### src/rtl/quick_spi_txn_queue.sv
// Command FIFO and sequencer for the QuickSPI engine: one transaction in flight, in-order responses.
// Optional QUICK_SPI_TXN_TIMEOUT_EN adds a WAIT_DONE watchdog with an rsp_error flag.
module quick_spi_txn_queue #(
  parameter int unsigned NUMBER_OF_SLAVES = 2,
  parameter int unsigned DATA_WIDTH       = 16,
  parameter int unsigned DEPTH            = 8
`ifdef QUICK_SPI_TXN_TIMEOUT_EN
  ,
  parameter int unsigned TIMEOUT_CYCLES   = 1024
`endif
) (
  input  logic                          clk,
  input  logic                          reset_n,
  input  logic                          cmd_valid,
  output logic                          cmd_ready,
  input  logic [NUMBER_OF_SLAVES-1:0]   cmd_slave,
  input  logic [DATA_WIDTH-1:0]         cmd_data,
  output logic                          spi_start,
  output logic [NUMBER_OF_SLAVES-1:0]   spi_slave,
  output logic [DATA_WIDTH-1:0]         spi_tx_data,
  input  logic                          spi_done,
  input  logic [DATA_WIDTH-1:0]         spi_rx_data,
  output logic                          rsp_valid,
  input  logic                          rsp_ready,
  output logic [NUMBER_OF_SLAVES-1:0]   rsp_slave,
  output logic [DATA_WIDTH-1:0]         rsp_data,
`ifdef QUICK_SPI_TXN_TIMEOUT_EN
  output logic                          rsp_error,
`endif
  output logic [$clog2(DEPTH):0]        level
);

  localparam int unsigned PtrW = $clog2(DEPTH);
  localparam int unsigned LvlW = PtrW + 1;

  typedef enum logic [1:0] {StIdle, StIssue, StWaitDone, StRespond} state_e;

  state_e r_state, w_state_d;

  logic [NUMBER_OF_SLAVES-1:0] r_mem_slave [DEPTH];
  logic [DATA_WIDTH-1:0]       r_mem_data  [DEPTH];
  logic [PtrW-1:0]             r_wr_ptr, r_rd_ptr;
  logic [LvlW-1:0]             r_level, w_level_d;
  logic                        r_cmd_ready;
  logic                        r_spi_start;
  logic [NUMBER_OF_SLAVES-1:0] r_spi_slave, r_rsp_slave;
  logic [DATA_WIDTH-1:0]       r_spi_tx_data, r_rsp_data;
  logic                        r_rsp_valid;

  logic w_push, w_pop, w_capture, w_timeout, w_rsp_clear;

`ifdef QUICK_SPI_TXN_TIMEOUT_EN
  localparam logic [15:0] TimeoutLast = 16'(TIMEOUT_CYCLES - 1);
  logic [15:0] r_timer;
  logic        r_rsp_error;
`endif

  assign w_push = cmd_valid && r_cmd_ready;

  always_comb begin
    w_state_d   = r_state;
    w_pop       = 1'b0;
    w_capture   = 1'b0;
    w_timeout   = 1'b0;
    w_rsp_clear = 1'b0;
    case (r_state)
      StIdle: begin
        if (r_level != '0) begin
          w_pop     = 1'b1;
          w_state_d = StIssue;
        end
      end
      StIssue: w_state_d = StWaitDone;
      StWaitDone: begin
        // A done arriving on the timeout cycle takes priority over the timeout.
        if (spi_done) begin
          w_capture = 1'b1;
          w_state_d = StRespond;
        end
`ifdef QUICK_SPI_TXN_TIMEOUT_EN
        else if (r_timer == TimeoutLast) begin
          w_timeout = 1'b1;
          w_state_d = StRespond;
        end
`endif
      end
      StRespond: begin
        if (rsp_ready) begin
          w_rsp_clear = 1'b1;
          w_state_d   = StIdle;
        end
      end
      default: w_state_d = StIdle;
    endcase
  end

  always_comb begin
    w_level_d = r_level;
    if (w_push && !w_pop) begin
      w_level_d = r_level + LvlW'(1);
    end else if (!w_push && w_pop) begin
      w_level_d = r_level - LvlW'(1);
    end
  end

  // Storage needs no reset; occupancy is tracked by the pointers and level.
  always_ff @(posedge clk) begin
    if (w_push) begin
      r_mem_slave[r_wr_ptr] <= cmd_slave;
      r_mem_data[r_wr_ptr]  <= cmd_data;
    end
  end

  always_ff @(posedge clk) begin
    if (!reset_n) begin
      r_state       <= StIdle;
      r_wr_ptr      <= '0;
      r_rd_ptr      <= '0;
      r_level       <= '0;
      r_cmd_ready   <= 1'b1;
      r_spi_start   <= 1'b0;
      r_spi_slave   <= '0;
      r_spi_tx_data <= '0;
      r_rsp_valid   <= 1'b0;
      r_rsp_slave   <= '0;
      r_rsp_data    <= '0;
    end else begin
      r_state     <= w_state_d;
      r_level     <= w_level_d;
      r_cmd_ready <= (w_level_d != LvlW'(DEPTH));
      r_spi_start <= (r_state == StIssue);
      if (w_push) begin
        r_wr_ptr <= r_wr_ptr + PtrW'(1);
      end
      if (w_pop) begin
        r_rd_ptr      <= r_rd_ptr + PtrW'(1);
        r_spi_slave   <= r_mem_slave[r_rd_ptr];
        r_spi_tx_data <= r_mem_data[r_rd_ptr];
      end
      if (w_capture) begin
        r_rsp_valid <= 1'b1;
        r_rsp_slave <= r_spi_slave;
        r_rsp_data  <= spi_rx_data;
      end else if (w_timeout) begin
        r_rsp_valid <= 1'b1;
        r_rsp_slave <= r_spi_slave;
        r_rsp_data  <= '0;
      end else if (w_rsp_clear) begin
        r_rsp_valid <= 1'b0;
      end
    end
  end

`ifdef QUICK_SPI_TXN_TIMEOUT_EN
  always_ff @(posedge clk) begin
    if (!reset_n) begin
      r_timer     <= '0;
      r_rsp_error <= 1'b0;
    end else begin
      r_timer <= (r_state == StWaitDone) ? r_timer + 16'd1 : 16'd0;
      if (w_capture || w_rsp_clear) begin
        r_rsp_error <= 1'b0;
      end else if (w_timeout) begin
        r_rsp_error <= 1'b1;
      end
    end
  end

  assign rsp_error = r_rsp_error;
`endif

  assign cmd_ready   = r_cmd_ready;
  assign spi_start   = r_spi_start;
  assign spi_slave   = r_spi_slave;
  assign spi_tx_data = r_spi_tx_data;
  assign rsp_valid   = r_rsp_valid;
  assign rsp_slave   = r_rsp_slave;
  assign rsp_data    = r_rsp_data;
  assign level       = r_level;

endmodule

### config.mk
export PLATFORM = ihp-sg13g2
export DESIGN_NAME = quick_spi_txn_queue
export DESIGN_NICKNAME = d
export VERILOG_FILES = /design/src/rtl/quick_spi_txn_queue.sv
export SDC_FILE = /design/constraint.sdc
export NUM_CORES = 1
export LEC_CHECK = 0
export BUFFER_PORTS_ARGS = -buffer_cell sg13g2_buf_2
export CAP_MARGIN = 10
export CORE_MARGIN = 25
export CORE_UTILIZATION = 29
export CTS_CLUSTER_DIAMETER = 80
export DETAILED_ROUTE_END_ITERATION = 7
export SYNTH_ARGS = -nofsm -noshare
export SYNTH_HDL_FRONTEND = slang
export SYNTH_SLANG_ARGS = --single-unit
### constraint.sdc
create_clock -name clk -period 1.9 [get_ports clk]
set_input_delay 0.475 -clock clk [delete_from_list [all_inputs] [get_ports clk]]
set_output_delay 0.475 -clock clk [all_outputs]
set_load 0.005 [all_outputs]
Word level (Yosys, flattened, before mapping):

Memories as Yosys holds them, arrays and structs flattened. A register that Yosys moved wholly into a read port is not among the register bits.
Index checks and enable logic that the tools add are counted.

* register bits: 33
* RAM bits: 144
* input bits: 39
* logic and storage cells: 51
* memories: 2

Memory list
* r_mem_data: words 8, width 16, rd ports 1, clocked after Yosys merged registers in 1, write ports 1, RTL line 41 `logic [DATA_WIDTH-1:0] r_mem_data [DEPTH];`
* r_mem_slave: words 8, width 2, rd ports 1, clocked after Yosys merged registers in 1, write ports 1, RTL line 40 `logic [NUMBER_OF_SLAVES-1:0] r_mem_slave [DEPTH];`

* add/sub/neg operators: 4
* equality and inequality tests: 7
* mux-type cells: 18
* reduce and logical (&&, ||, !) cells: 11

Operators by type and width (count)
* two-way mux 16 bit: 1
* two-way mux 1 bit: 10
* two-way mux 2 bit: 4
* two-way mux 4 bit: 2
* one-hot mux 2 bit (4 select lines): 1
* adder 3 x 1 -> 3 bit (second input constant): 2
* inequality test 2 bit (second input constant): 3
* adder 4 x 1 -> 4 bit (second input constant): 1
* equality test 2 bit (second input constant): 2
* logical NOT 1 bit: 4
* inequality test 4 bit (second input constant): 1
* nonzero test 4 bit: 1
* subtractor 4 x 1 -> 4 bit (second input constant): 1
* logical AND 1 bit: 3
* AND reduction 3 bit: 1
* equality test 2 x 1 -> 1 bit (second input constant): 1
* logical NOT 2 bit: 1
* nonzero test 2 bit: 1

Longest topological paths before layout:

Gate-level depths: netlist (run 1).

* depth in word-level cells: 7
* mapped depth: 7

Worst setup path after synthesis (run 1):

OpenSTA, ideal clock, no wires.

* path type: input-to-reg
* start: input cmd_valid
* end: memory r_mem_data[3][10]
* library setup time: 0.122 ns
* arrival time: 1.206 ns
* required time: 1.778 ns
* slack: 0.572 ns
* stages on the path: 7
* cells stage by stage: and2_2 buf_8 nand3_1 nor2_1 buf_8 buf_16 mux2_1

* word-level cells in the longest chain between the ends: 3

RTL lines
* start: declaration: RTL line 14 `input logic cmd_valid,`
* logical AND 1 bit: RTL line 58 `assign w_push = cmd_valid && r_cmd_ready;`
* two-way mux 1 bit: RTL line 108 `if (w_push) begin`
* two-way mux 1 bit (implied by the code): RTL line 110 `r_mem_data[r_wr_ptr] <= cmd_data;`
* end: declaration: RTL line 41

Every way passes these cells.

==> impl_results.md, run 1 <==
- Yosys warns: 1
- # rows: 62
- IO buf count: 81
- RSZ-0062 raised after global routing: no
- Total of max-cap violations: 0
- Overall global routing resource usage: 0.0463
- Slew Limit Fails: 0
- Worst-path clk slew: 30 ps
- Final instance area: 19,700 sq um
- Clock root cell: buf_8
- Top_reg_cell synth: dfrbpq_1
- RR Endpoint: spi_tx_data[14]
- IO Pins: 82
- Cts bufs inserted: 49
- Most frequent cells in the layout: 195 x dfrbpq_1, 195 x tiehi, 138 x mux2_1, 92 x buf_2, 60 x a21oi_1
- Rel. slew slack: 0.841
- Hold Path Depth: 3
- Area delta synth->final: 20.6%
- Final nets: 1,017
- Post-route minimum period: 1370 ps
- Setup violators final: 0
- Inst Count DP: 927
- Mux contribution to synthesized area: 0.247
- Number of global-route vias before repair: 6,129
- Die Y: 287 microns
- CP peak stage delay: 330 ps
- Final GP Congestion: 0.501
- Largest family of logic cells by synthesized area: multiplexers
- Num tapcells: 0
- Buf/Inv on CP: 1
- Pins over their fanout limit: 1
- First-pass GRT wire length: 43.5 mm
- Max FO, Critical Path: 7
- Final worst-path cycle share: 0.723
- Simple-gate share of the synthesized area: 0.0577
- Final cell count without fillers: 979
- Max IR drop VDD: 0.00630 V
- Worst setup path endpoint: spi_tx_data[14]
- DIE AREA: 82,500 sq um
- Critical-path top delay cell: buf_1
- CP Class: reg -> reg
- Setup repair bufs after CTS: 0
- Worst Tran Pin Value: 398 ps
- Routed Antenna Nets: 0
- Pwr/cell area: 682 nW/um^2
- 1st-pass router iterations: 4
- Count of different cell masters after synthesis: 30
- XOR/XNOR share of the synthesized area: 0.00711
- Pin count of the biggest net entering global routing: 17
- Die X: 287 microns
- Syn avg cell area: 24.9 sq um
- Static leakage: 2.35 uW
- Finished Core Util: 0.355
- Critical path launch point: r_rd_ptr[0]
- Cts repair resizes: 0
- Crit-path cells: buf_1, mux4_1, nor2b_1, a21oi_1, a21oi_1
- CP most frequent cell: a21oi_1
- Setup total negative slack: 0 ps
- Pre-CTS WS: 200 ps
- Critical Path Stages: 5
- Core area: 55,500 sq um
- FF+latch count, synth: 195
- Layout cell share with drive strength beyond 1: 0.160
- Reg2reg path depth: 5
- Mapped Area: 16,300 sq um
- Worst skew pair latency: 380 ps
- Number of vias per cell: 5.60
- Clock sinks: 195
- Worst reg2reg setup slack: 530 ps
- Outcome: complete, but fails checks
- CTS H-Tree Depth: 5
- Number of remaining DRC errors: 0
- Compound-Gate Fraction of Synth Area: 0.0479
- Skew final: 15.4 ps
- TritonCTS clock tree: built
- Iter 0 DRT Violations: 167
- Routed len/inst: 29.3 microns
- Sequential-to-total area share from yosys stat: 0.585
- Failing checks: fanout limit
- Crit. End Element: flop
- Overflow after GRT: 0
- Final setup margin: 526 ps
- Initial antenna violation count: 0
- Post-CTS Hold Fix Bufs: 0
- Detail Placement HPWL: 21.8 mm
- Family with the most delay on the worst path: buffers and inverters
- Synth Instances: 656
- Vias: 5,482
- Arrival time worst endpoint: 1610 ps
- CP startpoint kind: flop
- Deepest clock path buffer count: 3
- Fmax: 728 MHz
- Total routed wirelength: 28.7 mm
- Antenna diodes: 0
- Hold Vio Cnt, Final: 0
- Req. time, crit path: 2140 ps
- Hold Crit Class: in -> reg
- Placed Area: 18,200 sq um
- RR Startpoint: r_rd_ptr[0]
- Initial Util: 0.294
layout make-up:
cell class	instances	area (sq um)
flip-flops and latches	195	9550
clock buffers	49	1500
tie cells	195	1420
multi-input cells	383	5880
repair buffers	147	1300
clock inverters	3	16.3
fillers	3443	35800
inverters	7	38.1
worst min-delay path, stage by stage:
cell     delay (ps)
buf_2            60
nand2_1          30
a21oi_1          50
synthesized netlist by cell type, types with 10 or more instances:
cell / n / area, sq um
a21oi_1: 60 / 544
buf_1: 30 / 218
buf_2: 17 / 154
buf_4: 11 / 160
buf_8: 10 / 236
dfrbpq_1: 195 / 9550
mux2_1: 138 / 2500
mux4_1: 36 / 1370
nand2_1: 25 / 181
nand2b_1: 19 / 172
nor2_1: 14 / 102
nor2b_1: 19 / 172
o21ai_1: 22 / 200
per-layer routing:
layer   vias up  wire length, microns  GRT usage
Metal2     2472                 14800      0.107
Metal3       35                 13700     0.0806
Metal4        0                   135          0
Metal5        -                     0          0
Metal1     2975                     -          -
cells by family after synthesis:
| kind of cell | after synthesis |
|---|---|
| DFF | 195 |
| muxes | 182 |
| and+or+nand+nor | 108 |
| AOI/OAI and AO/OA | 85 |
| buffers and inverters | 77 |
| xor gates and xnor gates | 8 |
| other | 1 |
stage by stage:
stage | hold slack (ps) | power [uW]
3_3_place_gp | 291 | 9700
3_5_place_dp | 295 | 9760
5_1_grt | 231 | 13900
2_1_floorplan | 290 | 9090
4_1_cts | 225 | 13500
6_report | 272 | 13400
flip-flops by register name (all words and copies together), names as in the netlist:
signal	count
r_mem_data	128
r_mem_slave	16
rsp_data	16
spi_tx_data	16
level	4
r_rd_ptr	3
r_wr_ptr	3
r_state	2
rsp_slave	2
spi_slave	2
cmd_ready	1
rsp_valid	1
spi_start	1
where the power goes:
group,internal [uW],switching [uW],total [uW]
Clock,2500,1250,3750
Combinational,1500,1030,2540
Sequential,6800,340,7150
worst min-delay path by stage:
stage                          startpoint            to  slack [ps]
final                     spi_rx_data[12]  rsp_data[12]         270
after global routing      spi_rx_data[12]  rsp_data[12]         230
after CTS                 spi_rx_data[12]  rsp_data[12]         220
after detailed placement     rsp_data[10]  rsp_data[10]         300
after global placement       rsp_data[12]  rsp_data[12]         290
after floorplan               rsp_data[0]   rsp_data[0]         290
No activity file was read; power rests on OpenSTA's default activity.
==> run 2, diff against run 1 <==
==> constraint.sdc (replaced) <==
create_clock -name clk -period 1.4 [get_ports clk]
set_input_delay 0.35 -clock clk [delete_from_list [all_inputs] [get_ports clk]]
set_output_delay 0.35 -clock clk [all_outputs]
set_load 0.005 [all_outputs]
==> run 2 against run 1 <==
The run still ends with fanout limit unresolved. First-iteration DRC count up 13%. Global-route usage about the same. Utilization up 0.73 points. Hold slack worse by 130 ps. Power up 37%. Sequential share of layout area down 0.98 points. Count of clock-buffer cells in the layout unchanged.
==> impl_results.md, run 2 (same netlist as run 1, synthesis figures left out) <==
- IO Pins: 82
- Max IR drop VDD: 0.0126 V
- Post-route minimum period: 1220 ps
- Total of max-cap violations: 0
- Layout cell share with drive strength beyond 1: 0.180
- Final setup margin: 175 ps
- Number of remaining DRC errors: 0
- Initial Util: 0.294
- Seq. cell area: 9550 sq um
- Final GP Congestion: 0.499
- Max FFs per register: 128
- Pins over their fanout limit: 1
- Int Power: 14,900 uW
- Metal4 usage: 0
- Rel. slew slack: 0.900
- First-pass GRT wire length: 43.3 mm
- Worst-path clk slew: 30 ps
- Final cell count without fillers: 992
- Sw frac: 0.194
- Hold Crit Class: in -> reg
- Sequential Power Share: 0.527
- Routed len/inst: 28.9 microns
- # rows: 62
- Core area: 55,500 sq um
- CP Class: reg -> reg
- Overall global routing resource usage: 0.0462
- Inst Count DP: 940
- Pre-CTS WS: 22.0 ps
- Clock power frac: 0.276
- Max FO, Critical Path: 8
- Outcome: complete, but fails checks
- Footprint of the multi-input gates: 5880 sq um
- RSZ-0062 raised after global routing: no
- Area delta synth->final: 23.1%
- Routed Antenna Nets: 0
- Final worst-path cycle share: 0.875
- Setup total negative slack: 0 ps
- Iter 0 DRT Violations: 188
- CP startpoint kind: flop
- Detail Placement HPWL: 21.8 mm
- Sw power: 3570 uW
- Static leakage: 2.34 uW
- Final nets: 1,030
- DIE AREA: 82,500 sq um
- Fill cells: 3,402
- Worst Tran Pin Value: 251 ps
- Clock sinks: 195
- Overflow after GRT: 0
- Post-CTS Hold Fix Bufs: 0
- Num tapcells: 0
- Setup repair bufs after CTS: 0
- Cts bufs inserted: 49
- Deepest clock path buffer count: 3
- 1st-pass router iterations: 5
- Fmax: 817 MHz
- Vias: 5,429
- Die Y: 287 microns
- Comb pwr share: 0.198
- Failing checks: fanout limit
- Crit. End Element: flop
- Setup violators final: 0
- Die X: 287 microns
- Total routed wirelength: 28.6 mm
- Pwr/cell area: 917 nW/um^2
- Metal2 Use GR: 0.108
- Cts repair resizes: 0
- IO buf count: 81
- Number of global-route vias before repair: 5,999
- Largest register by flop count: r_mem_data
- TritonCTS clock tree: built
- Most frequent cells in the layout: 195 x dfrbpq_1, 195 x tiehi, 138 x mux2_1, 94 x buf_2, 60 x a21oi_1
- CTS H-Tree Depth: 5
- Req. time, crit path: 1640 ps
- Slew Limit Fails: 0
- Initial antenna violation count: 0
- Arrival time worst endpoint: 1470 ps
- Hold Vio Cnt, Final: 0
- Number of vias per cell: 5.47
- Antenna diodes: 0
- Pin count of the biggest net entering global routing: 17
- Clock root cell: buf_8
- Skew final: 6.41 ps
- Grt Metal3 use: 0.0797
- Worst skew pair latency: 370 ps
- Most used routing layer: Metal2
run 2: cell types whose count changed in the layout (fill, tap and decap cells not counted), sizes merged:
| cell | change |
|---|---|
| buf | +13 |
run 2: worst max-delay path, cell delays in order (launching register included):
cell and delay (ps):
dfrbpq_1 230, nor2_1 230, and2_1 200, buf_8 110, buf_1 160, o21ai_1 90, a21oi_1 80
run 2: final cells by class:
class                      count  share of cell area
inverter                       7             0.00190
timing repair buffer         160              0.0847
tie                          195              0.0704
sequential                   195               0.475
clock inverter                 3            0.000812
clock buffer                  49              0.0748
multi-input combinational    383               0.292
run 2: worst paths after layout:
path | cells after the start | to | start | slack [ps]
min | 3 | rsp_data[1] | spi_rx_data[1] | 140
max | 6 | spi_tx_data[12] | r_state[0] | 180
min reg2reg | 2 | rsp_data[3] | rsp_data[3] | 300
max reg2reg | 6 | spi_tx_data[12] | r_state[0] | 180
run 2: power by group through the flow:
stage | Clock (uW) | Sequential [uW] | Combinational, uW
floorplan | 0 | 9590 | 2750
global placement | 0 | 9780 | 3620
detailed placement | 0 | 9800 | 3670
CTS | 5160 | 9730 | 3690
global route | 5400 | 9820 | 3970
finish | 5080 | 9710 | 3640
run 2: stage by stage:
| step | cell area, sq um | total power (uW) | hold WS (ps) | util |
|---|---|---|---|---|
| 2_1_floorplan | 17700 | 12300 | 290 | - |
| 3_3_place_gp | 18600 | 13400 | 291 | 0.335 |
| 3_5_place_dp | 18600 | 13500 | 296 | 0.335 |
| 6_report | 20100 | 18400 | 144 | 0.362 |
| 5_1_grt | 20100 | 19200 | 106 | 0.362 |
| 4_1_cts | 20100 | 18600 | 120 | 0.362 |
run 2: metal layers:
metal | vias to the layer above | routed length, microns | share of wire
Metal3 | 29 | 13600 | 0.48
Metal4 | 0 | 130 | 0.0045
Metal5 | - | 0 | 0
Metal2 | 2405 | 14900 | 0.52
Metal1 | 2995 | - | -
==> run 3, diff against run 2 <==
--- a/config.mk
+++ b/config.mk
@@ -7,8 +7,9 @@
 export LEC_CHECK = 0
 export BUFFER_PORTS_ARGS = -buffer_cell sg13g2_buf_2
 export CAP_MARGIN = 10
+export CORE_ASPECT_RATIO = 1.1
 export CORE_MARGIN = 25
-export CORE_UTILIZATION = 29
+export CORE_UTILIZATION = 40
 export CTS_CLUSTER_DIAMETER = 80
 export DETAILED_ROUTE_END_ITERATION = 7
 export SYNTH_ARGS = -nofsm -noshare
==> run 3 against run 2 <==
The run still ends with fanout limit unresolved. First-iteration DRC count increased by 10%. Fmax barely moved. Global-route usage is 1.2 points higher. Combinational power shrank 4%. Via count grew 0.13%. Utilization grew 14 points. Hold slack improved by 8.7 ps. Worst setup slack got worse by 1.1 ps. Critical path depth unchanged. Clock power barely moved. Critical path type unchanged.
==> impl_results.md, run 3 (same netlist as run 1, synthesis figures left out) <==
- Number of global-route vias before repair: 5,923
- Initial Util: 0.409
- Pwr/cell area: 916 nW/um^2
- Total of max-cap violations: 0
- Rel. slew slack: 0.911
- Number of vias per cell: 5.50
- Setup repair bufs after CTS: 0
- Design Power: 18,200 uW
- Routed len/inst: 27.8 microns
- Failing checks: fanout limit
- Skew final: 5.07 ps
- Cts repair resizes: 0
- Iter 0 DRT Violations: 207
- Detail Placement HPWL: 20.9 mm
- Antenna diodes: 0
- Inst Count DP: 936
- Outcome: complete, but fails checks
- Max FFs per register: 128
- Final instance area: 19,900 sq um
- Hold Vio Cnt, Final: 0
- Setup violators final: 0
- Num tapcells: 0
- Post-route minimum period: 1230 ps
- Initial antenna violation count: 0
- Largest register by flop count: r_mem_data
- Pins over their fanout limit: 1
- Most frequent cells in the layout: 195 x dfrbpq_1, 195 x tiehi, 138 x mux2_1, 103 x buf_2, 60 x a21oi_1
- Reg2reg path depth: 6
- Placed Area: 18,400 sq um
- Worst setup path endpoint: spi_tx_data[2]
- Arrival time worst endpoint: 1470 ps
- CP startpoint kind: flop
- DIE AREA: 63,600 sq um
- Deepest clock path buffer count: 3
- Setup total negative slack: 0 ps
- Clock root cell: buf_8
- IO Pins: 82
- Die X: 243 microns
- Final nets: 1,026
- RR Startpoint: r_rd_ptr[0]
- Final GP Congestion: 0.548
- Routed Antenna Nets: 0
- Slew Limit Fails: 0
- Clock sinks: 195
- Post-CTS Hold Fix Bufs: 0
- Number of remaining DRC errors: 0
- Worst Tran Pin Value: 222 ps
- Overflow after GRT: 0
- Max IR drop VDD: 0.0147 V
- IO buf count: 81
- CP Class: reg -> reg
- Pre-CTS WS: 50.7 ps
- Max FO, Critical Path: 7
- First-pass GRT wire length: 42.1 mm
- Final cell count without fillers: 988
- 1st-pass router iterations: 4
- Layout cell share with drive strength beyond 1: 0.178
- Vias: 5,436
- RSZ-0062 raised after global routing: no
- Fmax: 816 MHz
- Static leakage: 1.38 uW
- RR Endpoint: spi_tx_data[2]
- Worst skew pair latency: 370 ps
- Cts bufs inserted: 49
- TritonCTS clock tree: built
- Req. time, crit path: 1640 ps
- Die Y: 262 microns
- Worst reg2reg setup slack: 170 ps
- Critical path launch point: r_rd_ptr[0]
- Crit. End Element: flop
- Final worst-path cycle share: 0.876
- Total routed wirelength: 27.5 mm
- Worst-path clk slew: 30 ps
- CTS H-Tree Depth: 5
- Hold Crit Class: in -> reg
- Overall global routing resource usage: 0.0578
- Area delta synth->final: 21.9%
- Core area: 39,900 sq um
- Final setup margin: 174 ps
- Pin count of the biggest net entering global routing: 17
- # rows: 55
==> run 3: changes by cell type in the layout (fill, tap and decap cells not counted), sizes merged <==
cell,change
buf,-4
==> run 3: layout make-up <==
type / count / area, sq um
fillers: 2178 / 20000
flip-flops and latches: 195 / 9550
inverters: 7 / 38.1
multi-input cells: 383 / 5880
tie cells: 195 / 1420
repair buffers: 156 / 1510
clock inverters: 3 / 16.3
clock buffers: 49 / 1500
==> run 3: metal layers <==
metal | routed length (microns) | track usage
Metal4 | 220 | 0.000542
Metal3 | 12700 | 0.0966
Metal2 | 14600 | 0.138
Metal5 | 12 | 0
==> run 3: stage by stage <==
step / hold slack [ps] / utilization
2_1_floorplan: 290 / -
3_3_place_gp: 293 / 0.461
3_5_place_dp: 297 / 0.461
4_1_cts: 127 / 0.499
5_1_grt: 119 / 0.499
6_report: 153 / 0.499
==> run 3: worst min path at each step <==
stage	to	start	depth (start not counted)
4_1_cts	rsp_data[0]	spi_rx_data[0]	3
3_5_place_dp	rsp_data[8]	rsp_data[8]	2
5_1_grt	rsp_data[0]	spi_rx_data[0]	3
3_3_place_gp	rsp_data[11]	rsp_data[11]	2
6_report	rsp_data[0]	spi_rx_data[0]	3
2_1_floorplan	rsp_data[0]	rsp_data[0]	2
==> run 3: worst max-delay path, cell delays in order (launching register included) <==
cell	delay, ps
dfrbpq_1	200
buf_1	170
buf_4	200
mux4_1	260
nor2b_1	80
a21oi_1	110
a21oi_1	90
==> run 3: power by group <==
group / switching (uW) / internal [uW]
combinational: 1390 / 2120
clock: 1660 / 3400
sequential: 431 / 9240
